**src/rtl/pe_sequencer.sv**
```systemverilog
// Sequencer feeding a single dot-product PE: loads weights into a ping-pong
// SRAM bank, streams inputs with one-cycle-delayed weight reads, captures the result.
module pe_sequencer #(
  parameter int WEIGHT_BIT = 32,
  parameter int VEC_LEN    = 16,
  parameter int ADDR_W     = $clog2(VEC_LEN)
) (
  input  logic                  clk,
  input  logic                  reset,
  input  logic                  start,
  input  logic                  reuse_weights,
  input  logic                  w_valid,
  input  logic [WEIGHT_BIT-1:0] w_data,
  output logic                  w_ready,
  input  logic                  x_valid,
  input  logic [WEIGHT_BIT-1:0] x_data,
  output logic                  x_ready,
  output logic [WEIGHT_BIT-1:0] pe_weight,
  output logic [WEIGHT_BIT-1:0] pe_input_data,
  output logic                  pe_demux_select,
  output logic                  pe_mux_select,
  output logic                  pe_write_enable,
  output logic                  pe_read_enable,
  output logic [ADDR_W-1:0]     pe_addr,
  output logic                  pe_clear,
  input  logic [WEIGHT_BIT-1:0] pe_out,
  output logic                  out_valid,
  output logic [WEIGHT_BIT-1:0] out_data,
  input  logic                  out_ready,
  output logic                  busy
);

  typedef enum logic [2:0] {IDLE, LOAD, CLEAR, RUN, TAIL, OUT} state_t;

  localparam logic [ADDR_W-1:0] LAST = ADDR_W'(VEC_LEN - 1);

  state_t                  state_q, state_d;
  logic [ADDR_W-1:0]       cnt_q, cnt_d;
  logic [ADDR_W-1:0]       rd_addr_q, rd_addr_d;
  logic                    rd_issued_q, rd_issued_d;
  logic                    load_bank_q, load_bank_d;
  logic                    run_bank_q, run_bank_d;
  logic                    bank_loaded_q, bank_loaded_d;
  logic [WEIGHT_BIT-1:0]   out_data_q, out_data_d;

  always_ff @(posedge clk) begin
    if (!reset) begin
      state_q       <= IDLE;
      cnt_q         <= '0;
      rd_addr_q     <= '0;
      rd_issued_q   <= 1'b0;
      load_bank_q   <= 1'b0;
      run_bank_q    <= 1'b0;
      bank_loaded_q <= 1'b0;
      out_data_q    <= '0;
    end else begin
      state_q       <= state_d;
      cnt_q         <= cnt_d;
      rd_addr_q     <= rd_addr_d;
      rd_issued_q   <= rd_issued_d;
      load_bank_q   <= load_bank_d;
      run_bank_q    <= run_bank_d;
      bank_loaded_q <= bank_loaded_d;
      out_data_q    <= out_data_d;
    end
  end

  // Ready/valid depend on state only, never on the incoming valids.
  assign w_ready         = (state_q == LOAD);
  assign x_ready         = (state_q == RUN);
  assign out_valid       = (state_q == OUT);
  assign busy            = (state_q != IDLE);
  assign out_data        = out_data_q;
  assign pe_mux_select   = run_bank_q;
  assign pe_demux_select = load_bank_q;

  always_comb begin
    state_d         = state_q;
    cnt_d           = cnt_q;
    rd_addr_d       = rd_addr_q;
    rd_issued_d     = rd_issued_q;
    load_bank_d     = load_bank_q;
    run_bank_d      = run_bank_q;
    bank_loaded_d   = bank_loaded_q;
    out_data_d      = out_data_q;
    pe_write_enable = 1'b0;
    pe_read_enable  = 1'b0;
    pe_clear        = 1'b0;
    pe_addr         = '0;
    pe_weight       = '0;
    pe_input_data   = '0;

    case (state_q)
      IDLE: begin
        if (start) begin
          cnt_d   = '0;
          state_d = (reuse_weights && bank_loaded_q) ? CLEAR : LOAD;
        end
      end
      LOAD: begin
        if (w_valid) begin
          pe_write_enable = 1'b1;
          pe_addr         = cnt_q;
          pe_weight       = w_data;
          cnt_d           = cnt_q + ADDR_W'(1);
          if (cnt_q == LAST) begin
            state_d       = CLEAR;
            run_bank_d    = load_bank_q;
            load_bank_d   = ~load_bank_q;
            bank_loaded_d = 1'b1;
          end
        end
      end
      CLEAR: begin
        pe_clear    = 1'b1;
        cnt_d       = '0;
        rd_addr_d   = '0;
        rd_issued_d = 1'b0;
        state_d     = RUN;
      end
      RUN: begin
        // Weight read lags its input by one cycle; after a bubble it repeats
        // the last address while the registered input is zero.
        pe_read_enable = rd_issued_q;
        pe_addr        = rd_addr_q;
        if (x_valid) begin
          pe_input_data = x_data;
          rd_addr_d     = cnt_q;
          rd_issued_d   = 1'b1;
          cnt_d         = cnt_q + ADDR_W'(1);
          if (cnt_q == LAST) begin
            state_d = TAIL;
          end
        end
      end
      TAIL: begin
        pe_read_enable = 1'b1;
        pe_addr        = LAST;
        out_data_d     = pe_out;
        state_d        = OUT;
      end
      OUT: begin
        if (out_ready) begin
          state_d = IDLE;
        end
      end
      default: state_d = IDLE;
    endcase
  end

endmodule
```
**config.mk**
```make
export PLATFORM = ihp-sg13g2
export DESIGN_NAME = pe_sequencer
export DESIGN_NICKNAME = d
export VERILOG_FILES = /design/src/rtl/pe_sequencer.sv
export SDC_FILE = /design/constraint.sdc
export NUM_CORES = 1
export LEC_CHECK = 0
export BUFFER_PORTS_ARGS = -buffer_cell sg13g2_buf_2
export CELL_PAD_IN_SITES_DETAIL_PLACEMENT = 0
export CELL_PAD_IN_SITES_GLOBAL_PLACEMENT = 2
export CORE_ASPECT_RATIO = 1.25
export CORE_MARGIN = 30
export CORE_UTILIZATION = 27
export CTS_BUF_LIST = sg13g2_buf_16
export CTS_CLUSTER_SIZE = 4
export DETAILED_ROUTE_END_ITERATION = 10
export PLACE_DENSITY_LB_ADDON = 0.1
export SLEW_MARGIN = 20
export SYNTH_ARGS = -nofsm -noshare
export SYNTH_HDL_FRONTEND = slang
export SYNTH_SLANG_ARGS = --single-unit
export TNS_END_PERCENT = 100
```
**constraint.sdc**
```tcl
create_clock -name clk -period 3.2 [get_ports clk]
set_input_delay 0.32 -clock clk [delete_from_list [all_inputs] [get_ports clk]]
set_output_delay 0.32 -clock clk [all_outputs]
set_load 0.03 [all_outputs]
```
-- Word-level counts from Yosys, hierarchy flattened
Cells that the tools add are included.
- register bits: 47
- output and inout bits: 109
- $add $sub $neg: 1
- equal/unequal tests: 12
- multiplexer cells: 26
- bitwise logic cells: 1
- reduce and logical (&&, ||, !) cells: 9
- operators by type and width (cell ; count):
    32-bit 2-to-1 mux ; 4
    4-bit 2-to-1 mux ; 5
    3-bit 2-to-1 mux ; 6
    3-bit case mux with 6 select lines ; 1
    4-bit case mux with 4 select lines ; 1
    4-bit case mux with 3 select lines ; 1
    4-bit case mux with 2 select lines ; 1
    3-bit by 2-bit equality test with 1-bit output, second input constant ; 2
    3-bit equality test, second input constant ; 2
    2-bit by 1-bit != test with 1-bit output, second input constant ; 3
    2-bit != test, second input constant ; 3
    6-bit AND reduction ; 1
    4-bit by 1-bit adder with 4-bit output, second input constant ; 1
    4-bit equality test, second input constant ; 1
    1-bit 2-to-1 mux ; 4
    1-bit case mux with 2 select lines ; 2
    4-bit AND reduction ; 1
    4-bit nonzero test ; 1
    3-bit by 1-bit equality test with 1-bit output, second input constant ; 1
    3-bit zero test ; 1
    3-bit AND reduction ; 1
    3-bit nonzero test ; 1
    2-bit 2-to-1 mux ; 1
    2-bit AND reduction ; 1
    other kinds (3) ; 3

-- Logic depth before layout (Yosys ltp)
Gate-level depths: netlist of run 1.
- depth after elaboration: 4
- depth in mapped cells: 6

-- Worst setup path after synthesis of run 1
Ideal clock, no wire load.
- kind: register -> output
- from: register state_q[2]
- to: output port pe_weight[22]
- arrival: 0.996 ns
- data required time: 2.880 ns
- setup slack: 1.884 ns
- stages on the path, launching flop included: 6
- cells stage by stage: dfrbpq_1 -> buf_16 -> nand2b_2 -> nor3_2 -> buf_8 -> and2_1
- longest elaborated chain between the ends: 2
- ends and longest elaborated chain (what ; RTL line ; text):
    start, declared ; 37 ; state_t state_q, state_d;
    start signal, assigned ; 57 ; state_q <= state_d;
    3-bit by 1-bit equality test with 1-bit output ; 93 ; case (state_q)
    32-bit 2-to-1 mux ; 93 ;
    end, declared ; 18 ; output logic [WEIGHT_BIT-1:0] pe_weight,
Every way passes these cells.

-- Worst setup path after layout of run 1
- from: register state_q[2]
- to: output port pe_input_data[28]
- longest elaborated chain between the ends: 2
- ends and longest elaborated chain (what ; RTL line ; text):
    3-bit by 2-bit equality test with 1-bit output ; 93 ;
    32-bit 2-to-1 mux ; 93 ;
    end, declared ; 19 ; output logic [WEIGHT_BIT-1:0] pe_input_data,
Every way passes these cells.

==> impl_metrics.csv, run 1 <==
group,metric,value,unit
power_and_ir_drop,ir_drop,2.90,mV
synthesis,synth.area.top_cells,"dfrbpq_1, and2_1, mux2_1, o21ai_1, nor2_1",
sta,drv_fanout,0,
flow_run,drv_cap,0,
sta,skew,0.00233,ns
clock_tree,cts_buffers,9,
worst_setup_path,required,2.88,ns
floorplanning,core-area,18400,um^2
cells_and_area,layout.nets,684,
power_and_ir_drop,power.density,209,nW/um^2
synthesis,synth_area_leader_cell,"dfrbpq_1",
floorplanning,row_count,40,
routing,drt_wl_total,20.0,mm
clock_tree,htree_levels,3,
synthesis,syn_inst,306,
sta,drv_slew,0,
floorplanning,n_tap_cell,0,
placed_design,routabilityCongestion,0.658,
grt,track_usage,6.85,%
cells_and_area,final_util,41.4,%
worst_setup_path,crit_path_end_kind,"primary output",
routing,ant_nets,0,
sta,rsz0062_at_grt,"no",
sta,tightest_slew,0.296,ns
grt,grt-ovfl-total,0,
grt,antenna_found_initial,0,
sta,period_needed,1.90,ns
sta,tns,0,ns
routing,drc_errors,0,
clock_tree,cts-resized-gates,0,
clock_tree,path_clk_slew,0.02,ns
sta,fmax,527,MHz
clock_tree,cts_sinks,47,
clock_tree,root_buffer,"buf_16",
synthesis,yosysTopAreaCellShare,45.7,%
worst_setup_path,cp.arrival,1.58,ns
sta,final.period_utilization,59.4,%
routing,wire_per_inst,34.5,um
worst_setup_path,crit_path_max_fanout,8,
synthesis,netlist_area,5040,um^2
worst_setup_path,crit_type,"flip-flop to primary output",
synthesis,syn_area_per_cell,16.5,um^2
cells_and_area,syn_to_final_growth,51.4,%
grt,grt_pass1_vias,3075,
sta,hold_viol_final,0,
grt,grt_max_degree,9,
sta,max_slew_margin,88.2,%
routing,via_per_inst,4.99,
synthesis,seq_area_frac_synth,45.7,%
placed_design,place_area,7220,um^2
clock_tree,cts_hold_buf,0,
grt,grt_pass1_wl,27.3,mm
placed_design,place_hpwl,17.7,mm
synthesis,ys_seq_elements,47,
clock_tree,cts_tree,"done",
clock_tree,cts_buffer_depth,2,
cells_and_area,drive_above_1_share,38.6,%
floorplanning,die_w,182,um
placed_design,port_buffers,211,
sta,setup_viol,0,
routing,drt_first_pass_iters,4,
floorplanning,start_util,27.3,%
hold_path,min_path_type,"flip-flop to flip-flop",
routing,drt_iter0_markers,126,
worst_setup_path,worstSetupStartpointType,"flip-flop",
cells_and_area,diodes,0,
synthesis,post-synth-top-count-cell,"and2_1",
clock_tree,clk_latency,0.16,ns
synthesis,synth-main-ff-cell,"dfrbpq_1",
synthesis,synth.distinct_cells,29,
floorplanning,boundaryPins,212,
cells_and_area,design_area,7630,um^2
floorplanning,fp.dieH,213,um
status,status,"completed",
cells_and_area,final.fill_count,1205,
routing,vias,2894,
synthesis,synth_commonest_cells,"and2_1, dfrbpq_1, mux2_1",
power_and_ir_drop,p_leak,718,nW
clock_tree,cts_setup_buffers,0,
synthesis,yosys_warnings,1,
floorplanning,fp.dieArea,38800,um^2
[sequential cells by signal, indices dropped and copies added (netlist names)]
name / cells
out_data: 32
cnt_q: 4
rd_addr_q: 4
state_q: 3
bank_loaded_q: 1
pe_demux_select: 1
pe_mux_select: 1
rd_issued_q: 1
[per-stage QoR]
stage | hold WS, ns | worst slack [ns] | power [mW] | std cells
3_5_place_dp | 0.301 | 1.47 | 1.01 | 570
3_3_place_gp | 0.300 | 1.52 | 1.01 | 570
4_1_cts | 0.308 | 1.27 | 1.62 | 580
5_1_grt | 0.322 | 1.16 | 1.65 | 580
6_report | 0.303 | 1.30 | 1.60 | 580
2_1_floorplan | 0.283 | 1.88 | 0.926 | 352
[cells in the final DEF (no fill, tap or decap), drive strengths merged, types with 2 or more instances in the layout]
cell type / netlist / layout
nand2: 10 / 10
nor3: 5 / 5
nand2b: 9 / 9
nor2: 15 / 15
nand4: 4 / 4
a22oi: 8 / 8
o21ai: 14 / 14
nor2b: 6 / 6
dfrbpq: 47 / 47
nand3b: 3 / 3
buf: 21 / 248
a21oi: 8 / 8
and2: 100 / 100
inv: 9 / 10
tiehi: 1 / 47
nand3: 6 / 6
and3: 2 / 2
mux2: 33 / 33
[power by group]
part           total, mW  switching [mW]  internal (mW)
clock              0.592           0.182          0.409
combinational      0.193           0.111         0.0822
sequential         0.810         0.00465          0.805
total               1.60           0.298           1.30
[routing by layer]
metal	wire length [um]	global-route usage, %
Metal3	7800	9.58
Metal2	11600	18.6
Metal4	601	0.275
Metal5	17	0
[cell families (layout without fill, tap and decap cells)]
| group | Yosys count | after routing | synth area share, % |
|---|---|---|---|
| AO/OA/AOI/OAI | 30 | 30 | 5.68 |
| XOR/XNOR | 1 | 1 | 0.288 |
| buffers and inverters | 30 | 258 | 6.48 |
| flip-flops | 47 | 47 | 45.7 |
| multiplexers | 33 | 33 | 11.9 |
| other | 1 | 47 | 0.144 |
| AND/OR/NAND/NOR | 164 | 164 | 29.8 |
[area by class of cell]
type                            instances  area, um^2  share of cell area, %
Clock buffer                            9         408                   5.35
Clock inverter                          1        5.44                 0.0713
Multi-Input combinational cell        228        2400                   31.5
Inverter                                9        49.0                  0.642
Tie cell                               47         341                   4.47
Sequential cell                        47        2300                   30.2
Timing Repair Buffer                  239        2120                   27.8
[critical path, cell delays in order, from the launching register on]
cell,delay [ns]
dfrbpq_1,0.23
nand3b_1,0.20
nor2_1,0.27
buf_1,0.18
buf_1,0.13
buf_1,0.16
and2_1,0.12
buf_2,0.12
[path summary, 6_finish.rpt]
check | slack (ns) | from | depth (start not counted) | endpoint
worst max register to register | 1.64 | state_q[2] | 7 | out_data[19]
worst max-delay path | 1.30 | state_q[2] | 7 | pe_input_data[28]
worst min-delay path | 0.30 | pe_mux_select | 2 | pe_mux_select
worst min register to register | 0.30 | pe_mux_select | 2 | pe_mux_select
Note: power is estimated with default switching activity, not from simulation.
==> inputs of run 2 (changes only) <==
- CORE_UTILIZATION: 27 -> 23
- clock period: 3.2 -> 1.7 ns (I/O delays scaled with it)
==> run 2 against run 1 <==
Against the previous run:
- cell count increased by 0.69%
- critical path depth down 1
- final area grew 0.71%
- non-clock buffer count up 4
- sequential share of layout area down 0.21 points
- global-route usage shrank 1.4 points
- clock skew hardly changed
- hold slack worse by 0.082 ns
- wire length shrank 12%
- largest cell class unchanged
- largest power group unchanged
==> impl_metrics.csv, run 2 (same netlist as run 1, synthesis figures left out) <==
group,metric,value,unit
power_and_ir_drop,ir_drop,3.60,mV
power_and_ir_drop,power.density,392,nW/um^2
worst_setup_path,cp.arrival,1.31,ns
floorplanning,core-area,21500,um^2
clock_tree,path_clk_slew,0.02,ns
sta,fmax,675,MHz
clock_tree,htree_levels,3,
worst_setup_path,rrSetupSlack,0.40,ns
worst_setup_path,r2r_start,"state_q[0]",
sta,tightest_slew,0.308,ns
floorplanning,n_tap_cell,0,
worst_setup_path,crit_path_max_fanout,8,
routing,drt_first_pass_iters,4,
sta,hold_slack,0.221,ns
floorplanning,fp.dieArea,43400,um^2
cells_and_area,final_cell_mix,"buf_2, and2_1, dfrbpq_1, tiehi, mux2_1",
worst_setup_path,worstRegToRegCells,6,
worst_setup_path,required,1.53,ns
flow_run,drv_cap,0,
hold_path,worstHoldStart,"out_ready",
grt,grt_pass1_vias,3023,
cells_and_area,drive_above_1_share,39.2,%
grt,grt-ovfl-total,0,
worst_setup_path,cp-startpoint,"state_q[0]",
hold_path,hold_depth,4,
grt,grt_max_degree,9,
floorplanning,start_util,23.5,%
floorplanning,fp.dieH,226,um
sta,skew,0.00210,ns
worst_setup_path,crit_path_end_kind,"primary output",
worst_setup_path,crit_type,"flip-flop to primary output",
floorplanning,die_w,192,um
cells_and_area,largest_reg_flops,32,
placed_design,place_hpwl,15.5,mm
routing,drt_wl_total,17.7,mm
cells_and_area,final.fill_count,1450,
sta,setup_viol,0,
sta,final.period_utilization,87.1,%
sta,drv_fanout,0,
placed_design,port_buffers,211,
power_and_ir_drop,p_leak,899,nW
routing,drc_errors,0,
routing,drt_iter0_markers,104,
floorplanning,row_count,43,
routing,ant_nets,0,
sta,max_slew_margin,87.7,%
grt,track_usage,5.42,%
worst_setup_path,worstSetupStartpointType,"flip-flop",
hold_path,hold_path_end,"state_q[2]",
sta,period_needed,1.48,ns
status,status,"completed",
clock_tree,clk_latency,0.16,ns
clock_tree,cts_buffer_depth,2,
cells_and_area,syn_to_final_growth,52.4,%
cells_and_area,final_common_cell,"buf_2",
clock_tree,cts_hold_buf,0,
clock_tree,cts_sinks,47,
sta,drv_slew,0,
routing,via_per_inst,4.75,
sta,hold_viol_final,0,
clock_tree,cts_buffers,9,
placed_design,routabilityCongestion,0.617,
sta,tns,0,ns
floorplanning,boundaryPins,212,
routing,vias,2775,
grt,antenna_found_initial,0,
worst_setup_path,worst_r2r_endpoint,"out_data[30]",
sta,rsz0062_at_grt,"no",
cells_and_area,diodes,0,
routing,wire_per_inst,30.3,um
cells_and_area,layout.nets,688,
clock_tree,cts_tree,"done",
grt,grt_pass1_wl,24.8,mm
hold_path,min_path_type,"input port to flip-flop",
clock_tree,root_buffer,"buf_16",
## run 2: cell count changes in the layout (fill, tap and decap cells not counted)
| cell | change |
|---|---|
| buf_2 | +3 |
| buf_8 | +1 |
| nor2_1 | -1 |
| nor2_2 | +1 |
## run 2: cell type report
class / count / area (um^2) / area share [%]
multi-input combinational: 228 / 2410 / 31.3
sequential: 47 / 2300 / 30.0
timing repair buffer: 243 / 2170 / 28.2
clock buffer: 9 / 408 / 5.31
tie: 47 / 341 / 4.44
inverter: 9 / 49.0 / 0.638
clock inverter: 1 / 5.44 / 0.0708
## run 2: worst max-delay path by stage
| stage | end | cells after the start |
|---|---|---|
| after floorplan | pe_weight[22] | 5 |
| after global placement | pe_input_data[8] | 6 |
| after detailed placement | pe_input_data[8] | 6 |
| after CTS | pe_input_data[8] | 6 |
| after global routing | pe_weight[28] | 6 |
| final | pe_weight[1] | 6 |
## run 2: worst max-delay path, cell delays in order (launching register included)
cell and delay, ns:
dfrbpq_1 0.26, buf_2 0.17, nand2b_2 0.07, nor3_2 0.21, buf_1 0.20, and2_1 0.12
buf_2 0.12
## run 2: power by group
group	switching [mW]	internal, mW
Combinational	0.212	0.158
Sequential	0.00777	1.52
Clock	0.344	0.770
Total	0.564	2.44
## run 2: per-stage QoR
stage	power [mW]	std cells	worst slack (ns)	utilization (%)	instance area [um^2]
final	3.01	584	0.219	35.8	7680
after global routing	3.12	584	0.0655	35.8	7680
after CTS	3.05	584	0.105	35.8	7680
after detailed placement	1.91	574	0.303	33.9	7270
after global placement	1.91	574	0.324	33.9	7270
after floorplan	1.74	352	0.534	-	5370
## run 2: layer usage
layer	wire [um]	share of wire [%]	track usage, %
Metal2	8780	50	12.4
Metal3	8810	50	9.52
Metal4	99	0.56	0
Metal5	0	0	0
## run 2: what timing repair did
action,4_1_cts,5_1_grt
hold endpoints to repair,0,0
setup buffers,0,0
gates resized for setup,0,1
endpoints found under the setup margin,0,8
==> inputs of run 3 (changes only) <==
- CELL_PAD_IN_SITES_DETAIL_PLACEMENT: 0 -> 1
==> run 3 against run 2 <==
Against the previous run:
- die area stayed put
- final area stayed put
- setup slack worse by 0.020 ns
- sequential share of layout area stayed put
- clock skew hardly changed
- register-to-register slack about the same
- cell count is the same
- via count up 1.7%
- global-route usage increased by 0.33 points
- combinational power barely moved
- largest cell class unchanged
==> impl_metrics.csv, run 3 (same netlist as run 1, synthesis figures left out) <==
group,metric,value,unit
status,status,"completed",
clock_tree,htree_levels,3,
routing,vias,2821,
cells_and_area,diodes,0,
flow_run,drv_cap,0,
worst_setup_path,cp-endpoint,"pe_input_data[6]",
routing,drt_wl_total,18.7,mm
placed_design,place_area,7270,um^2
routing,drc_errors,0,
placed_design,place_hpwl,16.4,mm
power_and_ir_drop,p_switching,0.573,mW
floorplanning,n_tap_cell,0,
sta,tightest_slew,0.314,ns
worst_setup_path,crit_path_end_kind,"primary output",
placed_design,place_inst,574,
floorplanning,core-area,21500,um^2
floorplanning,fp.dieH,226,um
cells_and_area,stdcell_count,584,
clock_tree,cts_buffers,9,
power_and_ir_drop,ir_drop,3.65,mV
clock_tree,cts_tree,"done",
routing,drt_iter0_markers,54,
grt,antenna_found_initial,0,
cells_and_area,design_area,7680,um^2
cells_and_area,syn_to_final_growth,52.4,%
power_and_ir_drop,clkPwrFrac,37.2,%
sta,rsz0062_at_grt,"no",
floorplanning,row_count,43,
sta,drv_fanout,0,
sta,final.period_utilization,88.3,%
clock_tree,cts_buffer_depth,2,
floorplanning,die_w,192,um
sta,setup_viol,0,
power_and_ir_drop,power.density,393,nW/um^2
cells_and_area,final_cell_mix,"buf_2, and2_1, dfrbpq_1, tiehi, mux2_1",
routing,top_layer,"Metal4",
cells_and_area,drive_above_1_share,39.2,%
routing,drt_first_pass_iters,4,
routing,ant_nets,0,
clock_tree,cts_hold_buf,0,
clock_tree,root_buffer,"buf_16",
clock_tree,clk_latency,0.16,ns
worst_setup_path,cp.arrival,1.33,ns
worst_setup_path,required,1.53,ns
clock_tree,cts-resized-gates,0,
cells_and_area,final_common_cell,"buf_2",
grt,grt_max_degree,9,
power_and_ir_drop,seq_power_share,50.5,%
floorplanning,boundaryPins,212,
routing,wl_metal4,27,um
placed_design,routabilityCongestion,0.617,
sta,drv_slew,0,
worst_setup_path,rrSetupSlack,0.39,ns
worst_setup_path,crit_type,"flip-flop to primary output",
worst_setup_path,crit_path_max_fanout,8,
power_and_ir_drop,p_leak,852,nW
worst_setup_path,worstSetupStartpointType,"flip-flop",
placed_design,pre_cts_ws,0.260,ns
clock_tree,cts_setup_buffers,0,
sta,skew,0.00211,ns
sta,hold_viol_final,0,
hold_path,min_path_type,"input port to flip-flop",
power_and_ir_drop,total_power,3.02,mW
grt,grt_pass1_vias,3189,
worst_setup_path,worst_r2r_endpoint,"out_data[19]",
power_and_ir_drop,p_int,2.44,mW
worst_setup_path,worstRegToRegCells,6,
sta,fmax,666,MHz
routing,via_per_inst,4.83,
worst_setup_path,r2r_start,"state_q[2]",
floorplanning,fp.dieArea,43400,um^2
sta,max_slew_margin,87.5,%
grt,grt_pass1_wl,26.5,mm
sta,period_needed,1.50,ns
grt,grt-ovfl-total,0,
cells_and_area,largest_reg_flops,32,
worst_setup_path,cp-startpoint,"state_q[0]",
sta,setup_ws,0.199,ns
clock_tree,path_clk_slew,0.02,ns
floorplanning,start_util,23.5,%
cells_and_area,layout.nets,688,
power_and_ir_drop,p_comb_share,12.3,%
routing,wire_per_inst,32.0,um
sta,tns,0,ns
placed_design,port_buffers,211,
clock_tree,cts_sinks,47,
routing,dr_wl_metal3,9.23,mm
grt,track_usage,5.74,%
power_and_ir_drop,switching_share,19.0,%
routing,wl_metal2,9.42,mm
-- run 3: power by group through the flow --
stage | logic (mW) | registers, mW | clock network [mW]
2_1_floorplan | 0.207 | 1.54 | 0
3_3_place_gp | 0.374 | 1.53 | 0
3_5_place_dp | 0.377 | 1.54 | 0
4_1_cts | 0.378 | 1.52 | 1.16
5_1_grt | 0.410 | 1.52 | 1.20
6_report | 0.373 | 1.52 | 1.12
-- run 3: worst max-delay path: stages, from the launching register on --
cell	delay (ns)
dfrbpq_1	0.26
nand3b_1	0.23
nor2_2	0.18
buf_2	0.15
buf_2	0.13
and2_1	0.11
buf_2	0.12
-- run 3: how the worst min path moves through the flow --
stage,from,end,slack [ns],cells past startpoint
6_report,out_ready,state_q[2],0.22,4
5_1_grt,out_ready,state_q[2],0.22,4
4_1_cts,out_ready,state_q[2],0.21,4
3_5_place_dp,rd_addr_q[1],rd_addr_q[1],0.30,2
3_3_place_gp,rd_addr_q[1],rd_addr_q[1],0.30,2
2_1_floorplan,rd_addr_q[1],rd_addr_q[1],0.28,2
-- run 3: area by class of cell --
cell class                      instances  area (um^2)
Sequential cell                        47         2300
Clock inverter                          1         5.44
Inverter                                9         49.0
Multi-Input combinational cell        228         2410
Timing Repair Buffer                  243         2170
Fill cell                            1621        13800
Tie cell                               47          341
Clock buffer                            9          408
-- run 3: metrics by stage --
| step | hold slack (ns) | utilization, % |
|---|---|---|
| 6_report | 0.222 | 35.8 |
| 5_1_grt | 0.218 | 35.8 |
| 4_1_cts | 0.208 | 35.8 |
| 3_5_place_dp | 0.302 | 33.9 |
| 3_3_place_gp | 0.296 | 33.9 |
| 2_1_floorplan | 0.283 | - |
-- run 3: routing by layer --
| metal | vias to the layer above | track usage, % |
|---|---|---|
| Metal1 | 1555 | - |
| Metal2 | 1258 | 13.2 |
| Metal3 | 8 | 10.0 |
| Metal4 | 0 | 0 |
| Metal5 | - | 0 |
